This design was run with modified .lib files in place of the original ASAP7 PDK's. Gate delays, capacitances and power were changed (see the excerpt below), so these are not the results of the original ASAP7. The PDK's .lef, .gds and wire RC files are unchanged.

### config.mk
export PLATFORM = asap7
export DESIGN_NAME = vme_cmd_sequencer
export DESIGN_NICKNAME = d
export VERILOG_FILES = /design/src/rtl/vme_cmd_sequencer.sv
export SDC_FILE = /design/constraint.sdc
export NUM_CORES = 1
export LEC_CHECK = 0
export BUFFER_PORTS_ARGS = -buffer_cell BUFx2_ASAP7_75t_R
export CAP_MARGIN = 20
export CORE_AREA = 1 1 28 28.2
export CORNER = TC
export DETAILED_ROUTE_END_ITERATION = 10
export DIE_AREA = 0 0 29 29.2
export PLACE_DENSITY = 0.84
export SLEW_MARGIN = 20
export SYNTH_ARGS = -nofsm -noshare
export SYNTH_HDL_FRONTEND = slang
export SYNTH_SLANG_ARGS = --single-unit
export TC_NLDM_LIB_FILES = /design/modified/asap7sc7p5t_AO_RVT_TT_nldm_211120.lib /design/modified/asap7sc7p5t_INVBUF_RVT_TT_nldm_220122.lib /design/modified/asap7sc7p5t_OA_RVT_TT_nldm_211120.lib /design/modified/asap7sc7p5t_SIMPLE_RVT_TT_nldm_211120.lib /design/modified/asap7sc7p5t_SEQ_RVT_TT_nldm_220123.lib
### constraint.sdc
# times in ps, capacitances in fF
create_clock -name clk -period 420 [get_ports clk]
set_input_delay 63 -clock clk [delete_from_list [all_inputs] [get_ports clk]]
set_output_delay 63 -clock clk [all_outputs]
set_load 5 [all_outputs]
### src/rtl/vme_cmd_sequencer.sv
`default_nettype none
// ============================================================================
//  Module      : vme_cmd_sequencer
//  Description : Replays a loaded list of VME read/write commands onto the
//                internal command/data register interface. Each read can be
//                compared against an expected value (saturating error count),
//                and every transaction is guarded by an acknowledge timeout.
//  Revision    : 1.0 - initial release
// ============================================================================
module vme_cmd_sequencer #(
    parameter int          DEPTH    = 16,
    parameter int          DATA_W   = 16,
    parameter logic [31:0] CMD_MASK = 32'h00a80000,
    parameter int          TIMEOUT  = 1023
) (
    input  logic              clk,
    input  logic              rst,
    input  logic              clr,
    input  logic              load_en,
    input  logic              load_rw,
    input  logic [15:0]       load_instr,
    input  logic [DATA_W-1:0] load_data,
    input  logic              load_chk,
    output logic              load_full,
    input  logic              run,
    input  logic              vme_cmd_rd,
    input  logic              vme_dat_wr,
    input  logic [31:0]       vme_dat_reg_out,
    output logic              start,
    output logic [31:0]       vme_cmd_reg,
    output logic [31:0]       vme_dat_reg_in,
    output logic              rd_valid,
    output logic [DATA_W-1:0] rd_data,
    output logic [15:0]       rd_instr,
    output logic              busy,
    output logic              done,
    output logic [7:0]        err_cnt,
    output logic              timeout_err
);

    localparam int CW = $clog2(DEPTH + 1);   // entry count / replay index
    localparam int AW = $clog2(DEPTH);       // buffer address
    localparam int TW = $clog2(TIMEOUT + 1); // acknowledge timer

    localparam logic [31:0] C_RD_FLAG = 32'h0200_0000;
    localparam logic [31:0] C_WR_FLAG = 32'h0100_0000;

    typedef enum logic [2:0] {
        ST_IDLE     = 3'd0,
        ST_ISSUE    = 3'd1,
        ST_WAIT_ACK = 3'd2,
        ST_NEXT     = 3'd3,
        ST_DONE     = 3'd4
    } state_t;

    // ------------------------------------------------------------------
    // Command buffer (contents need no reset; count defines validity)
    // ------------------------------------------------------------------
    logic              ent_rw_q    [DEPTH];
    logic [15:0]       ent_instr_q [DEPTH];
    logic [DATA_W-1:0] ent_data_q  [DEPTH];
    logic              ent_chk_q   [DEPTH];

    logic [CW-1:0]     count_q;
    logic              load_full_q;

    // ------------------------------------------------------------------
    // Sequencer state and registered outputs
    // ------------------------------------------------------------------
    state_t            state_q;
    logic [CW-1:0]     idx_q;
    logic [TW-1:0]     timer_q;
    logic              start_q;
    logic [31:0]       cmd_reg_q;
    logic [31:0]       dat_in_q;
    logic              rd_valid_q;
    logic [DATA_W-1:0] rd_data_q;
    logic [15:0]       rd_instr_q;
    logic              busy_q;
    logic              done_q;
    logic [7:0]        err_cnt_q;
    logic              timeout_err_q;

    // ------------------------------------------------------------------
    // Combinational helpers
    // ------------------------------------------------------------------
    logic              w_load_acc;
    logic              w_clr_acc;
    logic              w_ent_rw;
    logic [15:0]       w_ent_instr;
    logic [DATA_W-1:0] w_ent_data;
    logic              w_ent_chk;
    logic [CW-1:0]     w_idx_d;
    logic [CW-1:0]     w_count_d;
    logic [31:0]       w_cmd_word_d;
    logic [31:0]       w_wdata_d;
    logic [DATA_W-1:0] w_rdbk;
    logic              w_mismatch;
    logic [7:0]        w_err_cnt_d;
    logic              w_unused_rdbk;

    // Loads and clears are only honoured in IDLE, and run takes priority.
    assign w_load_acc = (state_q == ST_IDLE) && !run && load_en && !load_full_q;
    assign w_clr_acc  = (state_q == ST_IDLE) && !run && clr;
    assign w_count_d  = count_q + CW'(1);

    assign w_ent_rw    = ent_rw_q[idx_q[AW-1:0]];
    assign w_ent_instr = ent_instr_q[idx_q[AW-1:0]];
    assign w_ent_data  = ent_data_q[idx_q[AW-1:0]];
    assign w_ent_chk   = ent_chk_q[idx_q[AW-1:0]];

    assign w_idx_d      = idx_q + CW'(1);
    assign w_cmd_word_d = CMD_MASK | {16'h0000, w_ent_instr} |
                          (w_ent_rw ? C_RD_FLAG : C_WR_FLAG);

    assign w_rdbk        = vme_dat_reg_out[DATA_W-1:0];
    assign w_unused_rdbk = ^vme_dat_reg_out;
    assign w_mismatch    = w_ent_chk && (w_rdbk != w_ent_data);
    assign w_err_cnt_d   = (w_mismatch && (err_cnt_q != 8'hFF)) ?
                           (err_cnt_q + 8'd1) : err_cnt_q;

    // Zero-extend write data; reads put nothing on the data register.
    always_comb begin
        w_wdata_d = '0;
        if (!w_ent_rw) begin
            w_wdata_d[DATA_W-1:0] = w_ent_data;
        end
    end

    // Store an accepted load at the current fill position.
    always_ff @(posedge clk) begin
        if (w_load_acc) begin
            ent_rw_q[count_q[AW-1:0]]    <= load_rw;
            ent_instr_q[count_q[AW-1:0]] <= load_instr;
            ent_data_q[count_q[AW-1:0]]  <= load_data;
            ent_chk_q[count_q[AW-1:0]]   <= load_chk;
        end
    end

    // Track the number of loaded entries and the full flag.
    always_ff @(posedge clk or posedge rst) begin
        if (rst) begin
            count_q     <= '0;
            load_full_q <= 1'b0;
        end else if (w_clr_acc) begin
            count_q     <= '0;
            load_full_q <= 1'b0;
        end else if (w_load_acc) begin
            count_q     <= w_count_d;
            load_full_q <= (w_count_d == CW'(DEPTH));
        end
    end

    // Replay state machine with all interface outputs registered.
    always_ff @(posedge clk or posedge rst) begin
        if (rst) begin
            state_q       <= ST_IDLE;
            idx_q         <= '0;
            timer_q       <= '0;
            start_q       <= 1'b0;
            cmd_reg_q     <= CMD_MASK;
            dat_in_q      <= '0;
            rd_valid_q    <= 1'b0;
            rd_data_q     <= '0;
            rd_instr_q    <= '0;
            busy_q        <= 1'b0;
            done_q        <= 1'b0;
            err_cnt_q     <= '0;
            timeout_err_q <= 1'b0;
        end else begin
            start_q    <= 1'b0;
            rd_valid_q <= 1'b0;
            done_q     <= 1'b0;
            case (state_q)
                ST_IDLE: begin
                    if (run) begin
                        err_cnt_q     <= '0;
                        timeout_err_q <= 1'b0;
                        idx_q         <= '0;
                        busy_q        <= 1'b1;
                        if (count_q == '0) begin
                            done_q  <= 1'b1;
                            state_q <= ST_DONE;
                        end else begin
                            state_q <= ST_ISSUE;
                        end
                    end
                end
                ST_ISSUE: begin
                    if (vme_cmd_rd) begin
                        start_q   <= 1'b1;
                        cmd_reg_q <= w_cmd_word_d;
                        dat_in_q  <= w_wdata_d;
                        timer_q   <= '0;
                        state_q   <= ST_WAIT_ACK;
                    end
                end
                ST_WAIT_ACK: begin
                    // An acknowledge on the final timer cycle still completes.
                    if (vme_dat_wr) begin
                        cmd_reg_q <= CMD_MASK;
                        dat_in_q  <= '0;
                        if (w_ent_rw) begin
                            rd_valid_q <= 1'b1;
                            rd_data_q  <= w_rdbk;
                            rd_instr_q <= w_ent_instr;
                            err_cnt_q  <= w_err_cnt_d;
                        end
                        state_q <= ST_NEXT;
                    end else if (timer_q == TW'(TIMEOUT)) begin
                        timeout_err_q <= 1'b1;
                        cmd_reg_q     <= CMD_MASK;
                        dat_in_q      <= '0;
                        done_q        <= 1'b1;
                        state_q       <= ST_DONE;
                    end else begin
                        timer_q <= timer_q + TW'(1);
                    end
                end
                ST_NEXT: begin
                    idx_q <= w_idx_d;
                    if (w_idx_d == count_q) begin
                        done_q  <= 1'b1;
                        state_q <= ST_DONE;
                    end else begin
                        state_q <= ST_ISSUE;
                    end
                end
                ST_DONE: begin
                    busy_q  <= 1'b0;
                    state_q <= ST_IDLE;
                end
                default: begin
                    busy_q  <= 1'b0;
                    state_q <= ST_IDLE;
                end
            endcase
        end
    end

    assign load_full      = load_full_q;
    assign start          = start_q;
    assign vme_cmd_reg    = cmd_reg_q;
    assign vme_dat_reg_in = dat_in_q;
    assign rd_valid       = rd_valid_q;
    assign rd_data        = rd_data_q;
    assign rd_instr       = rd_instr_q;
    assign busy           = busy_q;
    assign done           = done_q;
    assign err_cnt        = err_cnt_q;
    assign timeout_err    = timeout_err_q;

endmodule
`default_nettype wire

### asap7_excerpts/config.mk
# Some lines of asap7/config.mk
# A value set with ?= is a default, which the design's own settings replace.
export DONT_USE_CELLS          = *x1p*_ASAP7* *xp*_ASAP7*
export DONT_USE_CELLS          += SDF* ICG*
export IO_PLACER_H             ?= M4
export IO_PLACER_V             ?= M5
export PLACE_DENSITY ?= 0.60
export MIN_ROUTING_LAYER       ?= M2
export MIN_CLK_ROUTING_LAYER   ?= M4
export MAX_ROUTING_LAYER       ?= M7
### asap7_excerpts/tech.lef
# Some lines of asap7/lef/asap7_tech_1x_201209.lef
LAYER M1
  TYPE ROUTING ;
  DIRECTION VERTICAL ;
  PITCH 0.036 ;
  WIDTH 0.018 ;
END M1
LAYER M2
  TYPE ROUTING ;
  DIRECTION HORIZONTAL ;
  WIDTH 0.018 ;
  PITCH 0.045 0.036 ;
END M2
LAYER M3
  TYPE ROUTING ;
  DIRECTION VERTICAL ;
  PITCH 0.036 ;
  WIDTH 0.018 ;
END M3
LAYER M4
  TYPE ROUTING ;
  DIRECTION HORIZONTAL ;
  PITCH 0.048 ;
  WIDTH 0.024 ;
END M4
LAYER M5
  TYPE ROUTING ;
  DIRECTION VERTICAL ;
  PITCH 0.048 ;
  WIDTH 0.024 ;
END M5
LAYER M6
  TYPE ROUTING ;
  DIRECTION HORIZONTAL ;
  PITCH 0.064 ;
  WIDTH 0.032 ;
END M6
LAYER M7
  TYPE ROUTING ;
  DIRECTION VERTICAL ;
  PITCH 0.064 ;
  WIDTH 0.032 ;
  TYPE ROUTING ;
  DIRECTION VERTICAL ;
END M7
# Some lines of asap7/lef/asap7sc7p5t_28_R_1x_220121a.lef
SITE asap7sc7p5t
  CLASS CORE ;
  SIZE 0.054 BY 0.270 ;
END asap7sc7p5t
### asap7_excerpts/setRC.tcl
# Some lines of asap7/setRC.tcl
# Resistance in kohm and capacitance in fF, per um of wire. Final timing uses extracted values instead.
set_layer_rc -layer M2 -resistance 4.62311E-02 -capacitance 1.84542E-01
set_layer_rc -layer M3 -resistance 3.63251E-02 -capacitance 1.53955E-01
set_layer_rc -layer M4 -resistance 2.03083E-02 -capacitance 1.89434E-01
set_layer_rc -layer M5 -resistance 1.93005E-02 -capacitance 1.71593E-01
set_layer_rc -layer M6 -resistance 1.18619E-02 -capacitance 1.76146E-01
set_layer_rc -layer M7 -resistance 1.25311E-02 -capacitance 1.47030E-01
set_wire_rc -signal -resistance 3.23151E-02 -capacitance 1.73323E-01
set_wire_rc -clock -resistance 5.13971E-02 -capacitance 1.44549E-01
### asap7_excerpts/modified/cells.lib
/* Modified .lib (not the original ASAP7 values) */
/* Excerpt of the modified library that the flow read. It holds, for a selection of cell families,
   the type with the most total area after synthesis (run 1). It also covers part of the worst setup
   path after synthesis (run 1). Delay tables are given for some arcs of that path, cut to the rows
   and columns near its slews and loads. Of an arc's conditions, only those that set its delay on
   the path are kept. Further tables are examples, with their first few index points only. Units and
   nominal conditions, the same in each file, are given once. Other cells, attributes and tables are
   omitted. */
/* /design/modified/asap7sc7p5t_AO_RVT_TT_nldm_211120.lib (modified) */
library (asap7sc7p5t_AO_RVT_TT_nldm_211120) {
  delay_model : table_lookup;
  capacitive_load_unit (1,ff);
  leakage_power_unit : "1pW";
  time_unit : "1ps";
  voltage_unit : "1V";
  nom_voltage : 0.7;
  lu_table_template (delay_template_7x7_x1) {
    variable_1 : input_net_transition;
    variable_2 : total_output_net_capacitance;
  }
  power_lut_template (power_template_7x7_x1) {
    variable_1 : input_transition_time;
    variable_2 : total_output_net_capacitance;
  }
  cell (AO21x1_ASAP7_75t_R) {
    area : 0.08748;
    leakage_power () {
      value : 114.053;
    }
    pin (Y) {
      direction : output;
      function : "(A1 * A2) + (B)";
      max_capacitance : 46.08;
      internal_power () {
        related_pin : "B";
        when : "(!A1 * !A2)";
        rise_power (power_template_7x7_x1) {
          index_1 ("5, 10");
          index_2 ("0.72, 1.44, 2.88");
          values ( \
            "0.106126, 0.110382, 0.113867", \
            "0.101758, 0.105774, 0.109387" \
          );
        }
      }
    }
    pin (A1) {
      direction : input;
      capacitance : 0.594947;
      rise_capacitance : 0.594947;
      fall_capacitance : 0.585803;
    }
    pin (A2) {
      direction : input;
      capacitance : 0.609921;
      rise_capacitance : 0.609921;
      fall_capacitance : 0.609483;
    }
    pin (B) {
      direction : input;
      capacitance : 0.610689;
      rise_capacitance : 0.604026;
      fall_capacitance : 0.610689;
    }
  }
  cell (AO221x2_ASAP7_75t_R) {
    area : 0.16038;
    pin (Y) {
      direction : output;
      function : "(A1 * A2) + (B1 * B2) + (C)";
      max_capacitance : 92.16;
      timing () {
        related_pin : "A2";
        timing_sense : positive_unate;
        timing_type : combinational;
        when : "(A1 * !B1 * !B2 * !C)";
        cell_rise (delay_template_7x7_x1) {
          index_1 ("10, 20");
          index_2 ("1.44, 2.88, 5.76");
          values ( \
            "24.6324, 27.8227, 33.0988", \
            "26.3455, 29.5243, 34.8246" \
          );
        }
      }
    }
    pin (A1) {
      direction : input;
      capacitance : 0.504344;
      rise_capacitance : 0.496905;
      fall_capacitance : 0.504344;
    }
    pin (A2) {
      direction : input;
      capacitance : 0.467733;
      rise_capacitance : 0.465605;
      fall_capacitance : 0.467733;
    }
    pin (B1) {
      direction : input;
      capacitance : 0.553788;
      rise_capacitance : 0.553586;
      fall_capacitance : 0.553788;
    }
    pin (B2) {
      direction : input;
      capacitance : 0.518646;
      rise_capacitance : 0.518646;
      fall_capacitance : 0.512749;
    }
    pin (C) {
      direction : input;
      capacitance : 0.514973;
      rise_capacitance : 0.507936;
      fall_capacitance : 0.514973;
    }
  }
}
/* /design/modified/asap7sc7p5t_INVBUF_RVT_TT_nldm_220122.lib (modified) */
library (asap7sc7p5t_INVBUF_RVT_TT_nldm_211120) {
  lu_table_template (delay_template_7x7_x1) {
    variable_1 : input_net_transition;
    variable_2 : total_output_net_capacitance;
  }
  cell (BUFx2_ASAP7_75t_R) {
    area : 0.0729;
    leakage_power () {
      value : 100.955;
    }
    pin (Y) {
      direction : output;
      function : "A";
      max_capacitance : 92.16;
      timing () {
        related_pin : "A";
        timing_sense : positive_unate;
        timing_type : combinational;
        cell_fall (delay_template_7x7_x1) {
          index_1 ("20, 40, 80");
          index_2 ("2.88, 5.76, 11.52, 23.04");
          values ( \
            "15.8233, 18.8891, 24.6598, 35.7873", \
            "19.7187, 22.8364, 28.5698, 39.6478", \
            "25.1014, 28.3795, 34.1748, 45.3489" \
          );
        }
      }
    }
    pin (A) {
      direction : input;
      capacitance : 0.534279;
      rise_capacitance : 0.534279;
      fall_capacitance : 0.53423;
    }
  }
  cell (INVx1_ASAP7_75t_R) {
    area : 0.04374;
    leakage_power () {
      value : 29.6721;
    }
    pin (Y) {
      direction : output;
      function : "!A";
      max_capacitance : 46.08;
      timing () {
        related_pin : "A";
        timing_sense : negative_unate;
        timing_type : combinational;
        cell_rise (delay_template_7x7_x1) {
          index_1 ("5, 10");
          index_2 ("0.72, 1.44, 2.88");
          values ( \
            "6.28551, 8.95554, 14.1737", \
            "7.91642, 10.5705, 15.7547" \
          );
        }
      }
    }
    pin (A) {
      direction : input;
      capacitance : 0.526939;
      rise_capacitance : 0.526939;
      fall_capacitance : 0.5267;
    }
  }
}
/* /design/modified/asap7sc7p5t_OA_RVT_TT_nldm_211120.lib (modified) */
library (asap7sc7p5t_OA_RVT_TT_nldm_211120) {
  lu_table_template (delay_template_7x7_x1) {
    variable_1 : input_net_transition;
    variable_2 : total_output_net_capacitance;
  }
  cell (OA211x2_ASAP7_75t_R) {
    area : 0.11664;
    leakage_power () {
      value : 114.081;
    }
    pin (Y) {
      direction : output;
      function : "(A1 * B * C) + (A2 * B * C)";
      max_capacitance : 92.16;
    }
    pin (A1) {
      direction : input;
      capacitance : 0.405116;
      rise_capacitance : 0.400992;
      fall_capacitance : 0.405116;
    }
    pin (A2) {
      direction : input;
      capacitance : 0.429034;
      rise_capacitance : 0.42882;
      fall_capacitance : 0.429034;
    }
    pin (B) {
      direction : input;
      capacitance : 0.326864;
      rise_capacitance : 0.326864;
      fall_capacitance : 0.321666;
    }
    pin (C) {
      direction : input;
      capacitance : 0.335697;
      rise_capacitance : 0.335697;
      fall_capacitance : 0.32856;
    }
  }
  cell (OA21x2_ASAP7_75t_R) {
    area : 0.10206;
    pin (Y) {
      direction : output;
      function : "(A1 * B) + (A2 * B)";
      max_capacitance : 92.16;
      timing () {
        related_pin : "A2";
        timing_sense : positive_unate;
        timing_type : combinational;
        cell_fall (delay_template_7x7_x1) {
          index_1 ("5, 10, 20");
          index_2 ("1.44, 2.88");
          values ( \
            "22.0871, 25.2987", \
            "23.3549, 26.5769", \
            "26.285, 29.5057" \
          );
        }
      }
    }
    pin (A1) {
      direction : input;
      capacitance : 0.460388;
      rise_capacitance : 0.45413;
      fall_capacitance : 0.460388;
    }
    pin (A2) {
      direction : input;
      capacitance : 0.48546;
      rise_capacitance : 0.484657;
      fall_capacitance : 0.48546;
    }
    pin (B) {
      direction : input;
      capacitance : 0.475303;
      rise_capacitance : 0.475303;
      fall_capacitance : 0.469042;
    }
  }
}
/* /design/modified/asap7sc7p5t_SIMPLE_RVT_TT_nldm_211120.lib (modified) */
library (asap7sc7p5t_SIMPLE_RVT_TT_nldm_211120) {
  lu_table_template (delay_template_7x7_x1) {
    variable_1 : input_net_transition;
    variable_2 : total_output_net_capacitance;
  }
  power_lut_template (power_template_7x7_x1) {
    variable_1 : input_transition_time;
    variable_2 : total_output_net_capacitance;
  }
  cell (AND2x2_ASAP7_75t_R) {
    area : 0.08748;
    leakage_power () {
      value : 106.348;
    }
    pin (Y) {
      direction : output;
      function : "(A * B)";
      max_capacitance : 92.16;
    }
    pin (A) {
      direction : input;
      capacitance : 0.570325;
      rise_capacitance : 0.570325;
      fall_capacitance : 0.554722;
    }
    pin (B) {
      direction : input;
      capacitance : 0.62106;
      rise_capacitance : 0.620709;
      fall_capacitance : 0.62106;
    }
  }
  cell (AND4x1_ASAP7_75t_R) {
    area : 0.10206;
    pin (Y) {
      direction : output;
      function : "(A * B * C * D)";
      max_capacitance : 46.08;
      timing () {
        related_pin : "C";
        timing_sense : positive_unate;
        timing_type : combinational;
        cell_rise (delay_template_7x7_x1) {
          index_1 ("10, 20, 40");
          index_2 ("0.72, 1.44");
          values ( \
            "18.0894, 20.5789", \
            "19.1837, 21.6717", \
            "21.189, 23.7003" \
          );
        }
      }
    }
    pin (A) {
      direction : input;
      capacitance : 0.701652;
      rise_capacitance : 0.700286;
      fall_capacitance : 0.701652;
    }
    pin (B) {
      direction : input;
      capacitance : 0.651975;
      rise_capacitance : 0.651975;
      fall_capacitance : 0.638579;
    }
    pin (C) {
      direction : input;
      capacitance : 0.648179;
      rise_capacitance : 0.648179;
      fall_capacitance : 0.632586;
    }
    pin (D) {
      direction : input;
      capacitance : 0.669979;
      rise_capacitance : 0.669979;
      fall_capacitance : 0.654666;
    }
  }
  cell (NAND2x1_ASAP7_75t_R) {
    area : 0.08748;
    leakage_power () {
      value : 100.359;
    }
    pin (Y) {
      direction : output;
      function : "(!A) + (!B)";
      max_capacitance : 46.08;
      timing () {
        related_pin : "A";
        timing_sense : negative_unate;
        timing_type : combinational;
        cell_rise (delay_template_7x7_x1) {
          index_1 ("5, 10, 20");
          index_2 ("0.72, 1.44, 2.88");
          values ( \
            "5.49986, 7.07089, 10.1351", \
            "6.40902, 8.03162, 11.0856", \
            "8.34787, 9.93989, 13.0317" \
          );
        }
      }
    }
    pin (A) {
      direction : input;
      capacitance : 1.27734;
      rise_capacitance : 1.27734;
      fall_capacitance : 1.23062;
    }
    pin (B) {
      direction : input;
      capacitance : 1.27753;
      rise_capacitance : 1.27561;
      fall_capacitance : 1.27753;
    }
  }
  cell (NOR2x1_ASAP7_75t_R) {
    area : 0.08748;
    leakage_power () {
      value : 55.8027;
    }
    pin (Y) {
      direction : output;
      function : "(!A * !B)";
      max_capacitance : 46.08;
      timing () {
        related_pin : "A";
        timing_sense : negative_unate;
        timing_type : combinational;
        cell_rise (delay_template_7x7_x1) {
          index_1 ("5, 10");
          index_2 ("0.72, 1.44, 2.88");
          values ( \
            "5.50771, 7.17269, 10.4527", \
            "6.40001, 8.07812, 11.3752" \
          );
        }
      }
      internal_power () {
        related_pin : "B";
        rise_power (power_template_7x7_x1) {
          index_1 ("5, 10, 20");
          index_2 ("0.72, 1.44, 2.88");
          values ( \
            "0.166499, 0.169762, 0.172107", \
            "0.16122, 0.166241, 0.167634", \
            "0.157596, 0.160271, 0.163244" \
          );
        }
      }
    }
    pin (A) {
      direction : input;
      capacitance : 1.02139;
      rise_capacitance : 0.983018;
      fall_capacitance : 1.02139;
    }
    pin (B) {
      direction : input;
      capacitance : 1.03752;
      rise_capacitance : 1.03752;
      fall_capacitance : 1.035;
    }
  }
  cell (OR3x1_ASAP7_75t_R) {
    area : 0.08748;
    leakage_power () {
      value : 69.1505;
    }
    pin (Y) {
      direction : output;
      function : "(A) + (B) + (C)";
      max_capacitance : 46.08;
    }
    pin (A) {
      direction : input;
      capacitance : 0.573764;
      rise_capacitance : 0.573764;
      fall_capacitance : 0.57173;
    }
    pin (B) {
      direction : input;
      capacitance : 0.53647;
      rise_capacitance : 0.525491;
      fall_capacitance : 0.53647;
    }
    pin (C) {
      direction : input;
      capacitance : 0.536748;
      rise_capacitance : 0.524744;
      fall_capacitance : 0.536748;
    }
  }
  cell (OR4x1_ASAP7_75t_R) {
    area : 0.10206;
    pin (Y) {
      direction : output;
      function : "(A) + (B) + (C) + (D)";
      max_capacitance : 46.08;
      timing () {
        related_pin : "C";
        timing_sense : positive_unate;
        timing_type : combinational;
        cell_fall (delay_template_7x7_x1) {
          index_1 ("5, 10");
          index_2 ("0.72, 1.44");
          values ( \
            "22.3033, 24.8229", \
            "22.9537, 25.4775" \
          );
        }
      }
    }
    pin (A) {
      direction : input;
      capacitance : 0.57829;
      rise_capacitance : 0.57829;
      fall_capacitance : 0.574723;
    }
    pin (B) {
      direction : input;
      capacitance : 0.535299;
      rise_capacitance : 0.524842;
      fall_capacitance : 0.535299;
    }
    pin (C) {
      direction : input;
      capacitance : 0.531344;
      rise_capacitance : 0.520918;
      fall_capacitance : 0.531344;
    }
    pin (D) {
      direction : input;
      capacitance : 0.550215;
      rise_capacitance : 0.538148;
      fall_capacitance : 0.550215;
    }
  }
  cell (TIEHIx1_ASAP7_75t_R) {
    area : 0.04374;
    leakage_power () {
      value : 0.719003;
    }
    pin (H) {
      direction : output;
      function : "1";
    }
  }
  cell (XNOR2x2_ASAP7_75t_R) {
    area : 0.16038;
    leakage_power () {
      value : 201.056;
    }
    pin (Y) {
      direction : output;
      function : "(A * B) + (!A * !B)";
      max_capacitance : 92.16;
      timing () {
        related_pin : "A";
        timing_sense : positive_unate;
        timing_type : combinational;
        when : "B";
        cell_rise (delay_template_7x7_x1) {
          index_1 ("5, 10");
          index_2 ("1.44, 2.88");
          values ( \
            "13.183, 15.4078", \
            "13.8781, 16.1026" \
          );
        }
      }
    }
    pin (A) {
      direction : input;
      capacitance : 0.992108;
      rise_capacitance : 0.987761;
      fall_capacitance : 0.992108;
    }
    pin (B) {
      direction : input;
      capacitance : 0.959155;
      rise_capacitance : 0.959155;
      fall_capacitance : 0.852485;
    }
  }
}
/* /design/modified/asap7sc7p5t_SEQ_RVT_TT_nldm_220123.lib (modified) */
library (asap7sc7p5t_SEQ_RVT_TT_nldm_220123) {
  lu_table_template (delay_template_7x7) {
    variable_1 : input_net_transition;
    variable_2 : total_output_net_capacitance;
  }
  power_lut_template (passive_power_template_7x1) {
    variable_1 : input_transition_time;
  }
  cell (DFFASRHQNx1_ASAP7_75t_R) {
    area : 0.37908;
    pin (QN) {
      direction : output;
      function : "IQN";
      max_capacitance : 46.08;
      timing () {
        related_pin : "CLK";
        timing_sense : non_unate;
        timing_type : rising_edge;
        cell_fall (delay_template_7x7) {
          index_1 ("5, 10");
          index_2 ("2.88, 5.76, 11.52");
          values ( \
            "65.8718, 79.0324, 100.215", \
            "67.5665, 80.727, 101.914" \
          );
        }
      }
    }
    pin (CLK) {
      direction : input;
      capacitance : 0.421238;
      rise_capacitance : 0.421238;
      fall_capacitance : 0.419597;
    }
    pin (D) {
      direction : input;
      capacitance : 0.511128;
      rise_capacitance : 0.511128;
      fall_capacitance : 0.508467;
    }
    pin (RESETN) {
      direction : input;
      capacitance : 0.673209;
      rise_capacitance : 0.673209;
      fall_capacitance : 0.670965;
    }
    pin (SETN) {
      direction : input;
      capacitance : 0.9823;
      rise_capacitance : 0.980288;
      fall_capacitance : 0.9823;
    }
    ff (IQN,IQNN) {
      clear : "!SETN";
      clocked_on : "CLK";
      next_state : "!D";
      preset : "!RESETN";
    }
  }
  cell (DFFHQNx1_ASAP7_75t_R) {
    area : 0.2916;
    leakage_power () {
      value : 117.166;
    }
    pin (QN) {
      direction : output;
      function : "IQN";
      max_capacitance : 46.08;
    }
    pin (CLK) {
      direction : input;
      capacitance : 0.43201;
      rise_capacitance : 0.431765;
      fall_capacitance : 0.43201;
      internal_power () {
        when : "(!D * !QN)";
        fall_power (passive_power_template_7x1) {
          index_1 ("5, 10, 20");
          values ( \
            "0.516453, 0.513365, 0.508055" \
          );
        }
      }
    }
    pin (D) {
      direction : input;
      capacitance : 0.508528;
      rise_capacitance : 0.508528;
      fall_capacitance : 0.505692;
    }
    ff (IQN,IQNN) {
      clocked_on : "CLK";
      next_state : "!D";
    }
  }
}
Results with the modified .lib:
======== Cells and area after synthesis (run 1), for the excerpt's cell types ========
cells by type
  cell type         count  area (um^2)
  DFFHQNx1          544    158.630
  AO21x1            657    57.474
  NOR2x1            593    51.876
  DFFASRHQNx1       103    39.045
  BUFx2             294    21.433
  OA211x2           178    20.762
  NAND2x1           207    18.108
  INVx1             265    11.591
  AND2x2            114    9.973
  OR3x1             105    9.185
  OA21x2            75     7.654
  AND4x1            20     2.041
  OR4x1             17     1.735
  XNOR2x2           6      0.962
  AO221x2           5      0.802
  TIEHIx1           1      0.044
  other types (24)  297    36.042
  total             3481   447.358

======== Cell delays on the worst setup path before layout (run 1) ========
OpenSTA, ideal clock, no wires.
launch
  path type ............................... reg2reg
  clock arrival at the launching flip-flop .. 0.0 ps
arc by arc
  cell type    pins       edges         input transition (ps)  output load (fF)  cell delay (ps)  arrival at the output (ps)
  DFFASRHQNx1  CLK -> QN  rise -> fall  0.0                    4.38              71.0             71.0
  BUFx2        A -> Y     fall -> fall  46.8                   9.37              27.4             98.4
  BUFx2        A -> Y     fall -> fall  21.3                   4.09              17.4             115.8
  OA211x2      A2 -> Y    fall -> fall  10.9                   2.33              33.1             148.9
  OA21x2       A2 -> Y    fall -> fall  17.3                   0.53              23.5             172.3
  OR4x1        C -> Y     fall -> fall  7.7                    1.03              23.7             196.1
  AOI211x1     C -> Y     fall -> rise  10.1                   0.65              9.9              206.0
  AND4x1       C -> Y     rise -> rise  14.1                   0.70              18.5             224.4
  AND4x2       A -> Y     rise -> rise  8.7                    4.40              25.4             249.8
  OA21x2       A2 -> Y    rise -> rise  18.0                   2.94              26.3             276.2
  AO221x2      A2 -> Y    rise -> rise  17.3                   0.51              23.8             300.0
end of the path
  arrival ................................. 300.0 ps
  required time ........................... 401.5 ps
  path slack .............................. 101.5 ps

Results with the modified .lib:
==> results of run 1 <==
[logic make-up (layout without fill, tap and decap cells)]
logic type,Yosys count,after routing,synth area share (%)
AND/OR/NAND/NOR,1187,1187,23.6
buffers and inverters,583,541,8.21
flip-flops,647,647,44.2
AO/OA/AOI/OAI,1049,1049,23.5
other,2,133,0.0196
XOR/XNOR,13,13,0.479
[power groups by stage]
stage	Clock (W)	Combinational [W]	Sequential, W
6_report	0.00120	0.00321	0.00321
5_1_grt	0.00125	0.00336	0.00325
4_1_cts	0.00121	0.00319	0.00322
3_5_place_dp	0	0.00318	0.00324
3_3_place_gp	0	0.00313	0.00324
2_1_floorplan	0	0.00289	0.00318
[metal layers]
metal / track usage, % / routed length (um) / vias up
M4: 3.80 / 1440 / 149
M2: 32.6 / 3340 / 16200
M5: 1.87 / 169 / 0
M7: 0 / 0 / -
M3: 24.9 / 4340 / 2026
M6: 0 / 0 / 0
M1: - / - / 11500
[path summary, 6_finish.rpt]
kind	end	cells after the start
worst max-delay path	err_cnt[5]	9
worst min-delay path	rd_instr[10]	2
worst max register to register	err_cnt[5]	9
worst min register to register	vme_cmd_reg[9]	1
max in group asynchronous	rd_data[5]	3
min in group clk	count_q[2]	3
[final cells by class]
class,count,area (sq um),area share (%)
Clock buffer,49,13.4,2.85
Inverter,267,11.8,2.52
Tap cell,251,7.32,1.56
Sequential cell,647,198,42.2
Clock inverter,13,1.20,0.255
Timing Repair Buffer,212,18.2,3.89
Multi-Input combinational cell,2249,213,45.5
Tie cell,133,5.82,1.24
[cell usage after synthesis (all sizes together), types with 7 or more instances]
library cell,instances,area [sq um]
AO21,657,57.5
NOR2,593,51.9
DFFHQN,544,159
BUF,316,25.0
INV,267,11.7
NAND2,207,18.1
OA211,178,20.8
AND2,114,9.97
OR3,105,9.19
DFFASRHQN,103,39.0
OA21,75,7.65
AND3,72,6.30
OR2,39,3.41
OAI21,32,3.73
OAI22,31,4.52
AND4,21,2.16
AOI21,19,2.22
OR4,17,1.74
NOR3,14,2.25
AOI211,13,2.27
AO22,11,1.44
AOI22,10,1.46
AO33,8,1.17
OA33,8,1.17
XOR2,7,1.18
[worst reg2reg max path: stages (launching register included)]
cell and delay (ps):
DFFASRHQNx1 70, BUFx6f 22, OA211x2 117, OA33x2 40
NAND2x1 17, XOR2x1 18, AND4x1 20, AND4x2 28
OA21x2 30, AO221x2 26
[stage by stage]
step | cell area (sq um) | std cells | util (%) | hold WS (ps)
finish | 468 | 3821 | 64.4 | 26.1
floorplan | 453 | 3612 | - | 51.0
CTS | 468 | 3821 | 64.4 | 24.7
detailed placement | 454 | 3759 | 62.4 | 53.4
global route | 468 | 3821 | 64.4 | 23.5
global placement | 454 | 3759 | 62.4 | 53.0
==> impl_metrics.json, run 1 <==
{
  "status": "finished, final reports clean",
  "crit_path_max_incr_delay_ps": 70,
  "slew_viol_final": 0,
  "grt_pass1_wl_mm": 14.0,
  "viasPerCell": 7.82,
  "gr-total-overflow": 0,
  "pin_count": 183,
  "nFillCells": 3616,
  "post-place-ws_ps": 49.9,
  "dr.first_iter.drc_count": 719,
  "groute.usage.overall_pct": 12.8,
  "p_int_w": 0.00482,
  "r2r_slack_ps": 14,
  "num_antenna_cells": 0,
  "rsz0062_at_grt": "no",
  "grt_max_degree": 101,
  "critPathBufInv": 1,
  "syn_avg_cell_area_sq_um": 0.129,
  "area_growth_pct": 4.66,
  "cts_setup_buffers": 0,
  "slew_headroom_pct": 22.8,
  "port-buffer-count": 136,
  "path_cells": "BUFx6f, OA211x2, OA33x2, NAND2x1, XOR2x1, AND4x1, AND4x2, OA21x2, AO221x2",
  "worstPathArrival_ps": 440,
  "ys_ff_latch": 647,
  "syn_area_sq_um": 447,
  "synth-seq-area-share_pct": 44.2,
  "setup_viol": 0,
  "vias": 29900,
  "synthFlopType": "DFFHQNx1",
  "power_density_nw_per_um2": 16300,
  "clk_latency_ps": 54,
  "cp-start-kind": "flip-flop",
  "routabilityCongestion": 0.571,
  "critPathCaptureType": "flip-flop",
  "drt-total-wl_mm": 9.29,
  "p_total_w": 0.00763,
  "period_minus_slack_ps": 406,
  "root_buffer": "BUFx8",
  "seqPwrFrac_pct": 42.1,
  "fin_ws_ps": 13.6,
  "fin_crit_sh_pct": 96.8,
  "crit_path_max_fanout": 83,
  "p_switching_w": 0.00281,
  "postRouteAntennaNets": 0,
  "cts_buffer_depth": 3,
  "final_cell_mix": "657 x AO21x1, 593 x NOR2x1, 544 x DFFHQNx1, 268 x INVx1, 207 x NAND2x1",
  "cts_made_buffers": 34,
  "clk_pin_slew_ps": 12,
  "r2r-start": "idx_q[0]",
  "power_frac_comb_pct": 42.1,
  "crit_family": "compound AO/OA/AOI/OAI gates",
  "synth_cells": 3481,
  "finalHoldViolCount": 0,
  "die_area_sq_um": 847,
  "die-height_um": 29.2,
  "p_clk_share_pct": 15.8,
  "start_util_pct": 61.5,
  "startpoint": "idx_q[0]",
  "finalClockSkew_ps": 7.05,
  "hp-class": "input port to async pin",
  "cp.required_ps": 454,
  "peakVddDrop_mv": 8.22,
  "worst_pin_slew_ps": 247,
  "path_class": "flip-flop to flip-flop",
  "slowest_stage": "DFFASRHQNx1",
  "maxCapViolCount": 0,
  "hpwl_mm": 5.81,
  "fin_tns_setup_ps": 0,
  "fin_nets": 3617,
  "grt_pass1_vias": 25900,
  "rows": 100,
  "first_pass_iters": 7,
  "cts_max_level": 2,
  "wl_per_cell_um": 2.43,
  "cts_tree": "built",
  "cts_resized": 0,
  "ctsHoldBuffers": 0,
  "cts_sinks": 647,
  "synthDistinctLibCells": 40,
  "drive_above_1_share_pct": 19.9,
  "core_region_area_sq_um": 728,
  "ys.warnings.count": 1,
  "drc": 0,
  "final_common_cell": "AO21x1",
  "p_sw_share_pct": 36.8,
  "leakage_nw": 254,
  "fmax_mhz": 2460,
  "async_flop_share_pct": 15.9,
  "die_w_um": 29
}
No activity file was read; power rests on OpenSTA's default activity.
==> run 2: changes to the inputs <==
--- a/config.mk
+++ b/config.mk
@@ -12,7 +12,7 @@
 export DETAILED_ROUTE_END_ITERATION = 10
 export DIE_AREA = 0 0 29 29.2
 export PLACE_DENSITY = 0.84
-export SLEW_MARGIN = 20
+export SETUP_SLACK_MARGIN = 50.0
 export SYNTH_ARGS = -nofsm -noshare
 export SYNTH_HDL_FRONTEND = slang
 export SYNTH_SLANG_ARGS = --single-unit
Results with the modified .lib:
==> run 2 against run 1 <==
Total power is essentially flat. First-iteration DRC count shrank 1.5%. Count of clock-buffer cells in the layout is the same. Cell area grew 0.12%. Non-clock buffer count grew 4. Global-route usage is the same. Sequential share of layout area is essentially flat.
==> impl_metrics.json, run 2 (synthesized netlist as in run 1, its figures left out) <==
{
  "fin_nets": 3621,
  "cts_buffer_depth": 3,
  "die_area_sq_um": 847,
  "slew_headroom_pct": 34.2,
  "core_region_area_sq_um": 728,
  "r2r-start": "idx_q[0]",
  "hold_ws_ps": 25.3,
  "finalClockSkew_ps": 6.91,
  "die_w_um": 29,
  "pin_count": 183,
  "cts_max_level": 2,
  "start_util_pct": 61.5,
  "critPathCaptureType": "flip-flop",
  "crit_path_max_fanout": 83,
  "finalHoldViolCount": 0,
  "fin_crit_sh_pct": 92.7,
  "leakage_nw": 255,
  "area_growth_pct": 4.78,
  "setup_viol": 0,
  "period_minus_slack_ps": 389,
  "cts_sinks": 647,
  "grt_max_degree": 101,
  "fin_tns_setup_ps": 0,
  "clk_latency_ps": 54,
  "vias": 29900,
  "root_buffer": "BUFx8",
  "hpwl_mm": 5.81,
  "routabilityCongestion": 0.571,
  "die-height_um": 29.2,
  "drive_above_1_share_pct": 20.1,
  "r2r_cells": 10,
  "dr.first_iter.drc_count": 708,
  "rows": 100,
  "first_pass_iters": 4,
  "placed_cells_incl_taps": 3759,
  "rsz0062_at_grt": "no",
  "status": "finished, final reports clean",
  "drt-total-wl_mm": 9.28,
  "power_density_nw_per_um2": 16300,
  "hp-class": "input port to async pin",
  "num_antenna_cells": 0,
  "clk_pin_slew_ps": 15,
  "port-buffer-count": 136,
  "maxCapViolCount": 0,
  "viasPerCell": 7.83,
  "reg2reg_to": "err_cnt[5]",
  "cts_tree": "built",
  "wl_per_cell_um": 2.43,
  "grt_pass1_vias": 25900,
  "final_cell_mix": "657 x AO21x1, 593 x NOR2x1, 544 x DFFHQNx1, 268 x INVx1, 206 x NAND2x1",
  "worstPathArrival_ps": 423,
  "gr-total-overflow": 0,
  "groute.usage.overall_pct": 12.8,
  "grt_pass1_wl_mm": 14.0,
  "cp.required_ps": 454,
  "peakVddDrop_mv": 8.23,
  "fmax_mhz": 2570,
  "worst_pin_slew_ps": 211,
  "stdcell_count": 3825,
  "slew_viol_final": 0,
  "drc": 0,
  "path_class": "flip-flop to flip-flop",
  "postRouteAntennaNets": 0,
  "r2r_slack_ps": 31,
  "cp-start-kind": "flip-flop",
  "cts_made_buffers": 34,
  "final_common_cell": "AO21x1"
}
## run 2: cell types whose count changed in the layout (fill, tap and decap cells not counted), sizes merged
cell and change:
BUF +4
## run 2: per-layer routing
metal,part of all wire (%),wire [um],GRT usage (%)
M2,36,3340,32.6
M3,46,4310,24.9
M4,16,1450,3.80
M5,1.8,171,1.87
M6,0.043,4,0
M7,0,0,0
## run 2: area by class of cell
class	count	area (sq um)
Fill cell	3615	259
Multi-Input combinational cell	2249	213
Sequential cell	647	198
Timing Repair Buffer	216	18.7
Clock buffer	49	13.4
Inverter	267	11.8
Tap cell	251	7.32
Tie cell	133	5.82
Clock inverter	13	1.20
## run 2: power by group
group	total (W)	switching, W	internal (W)	leakage, nW
registers	0.00321	0.000515	0.00270	71.2
logic	0.00322	0.00170	0.00152	168
clock network	0.00120	0.000597	0.000607	16.0
## run 2: critical path, stage by stage, from the launching register on
cell and delay [ps]:
DFFASRHQNx1 54, BUFx3 15, BUFx6f 15, OA211x2 63, OA33x2 40, NAND2x1 16, XOR2x1 15, AND4x1 16
AND4x2 24, OA21x2 28, AO221x2 25
## run 2: timing repair
action | 4_1_cts | 5_1_grt
setup buffers | 0 | 4
cloned | 0 | 0
setup endpoints to repair | 5 | 38
pin swaps | 0 | 14
gates resized for setup | 1 | 7
hold buffers | 0 | 0
## run 2: per-stage QoR
step	cell area (sq um)	worst slack, ps	total power [W]	utilization, %
2_1_floorplan	453	102	0.00607	-
3_3_place_gp	454	52.6	0.00637	62.4
3_5_place_dp	454	49.9	0.00642	62.4
4_1_cts	468	50.1	0.00761	64.4
5_1_grt	469	50.9	0.00787	64.4
6_report	469	30.8	0.00763	64.4
## run 2: worst max-delay path by stage
stage,start,end,cells after the start
detailed placement,idx_q[1],err_cnt[6],10
global placement,idx_q[1],err_cnt[6],10
CTS,idx_q[0],err_cnt[5],10
floorplan,idx_q[1],err_cnt[4],10
global route,idx_q[0],err_cnt[1],11
finish,idx_q[0],err_cnt[5],10
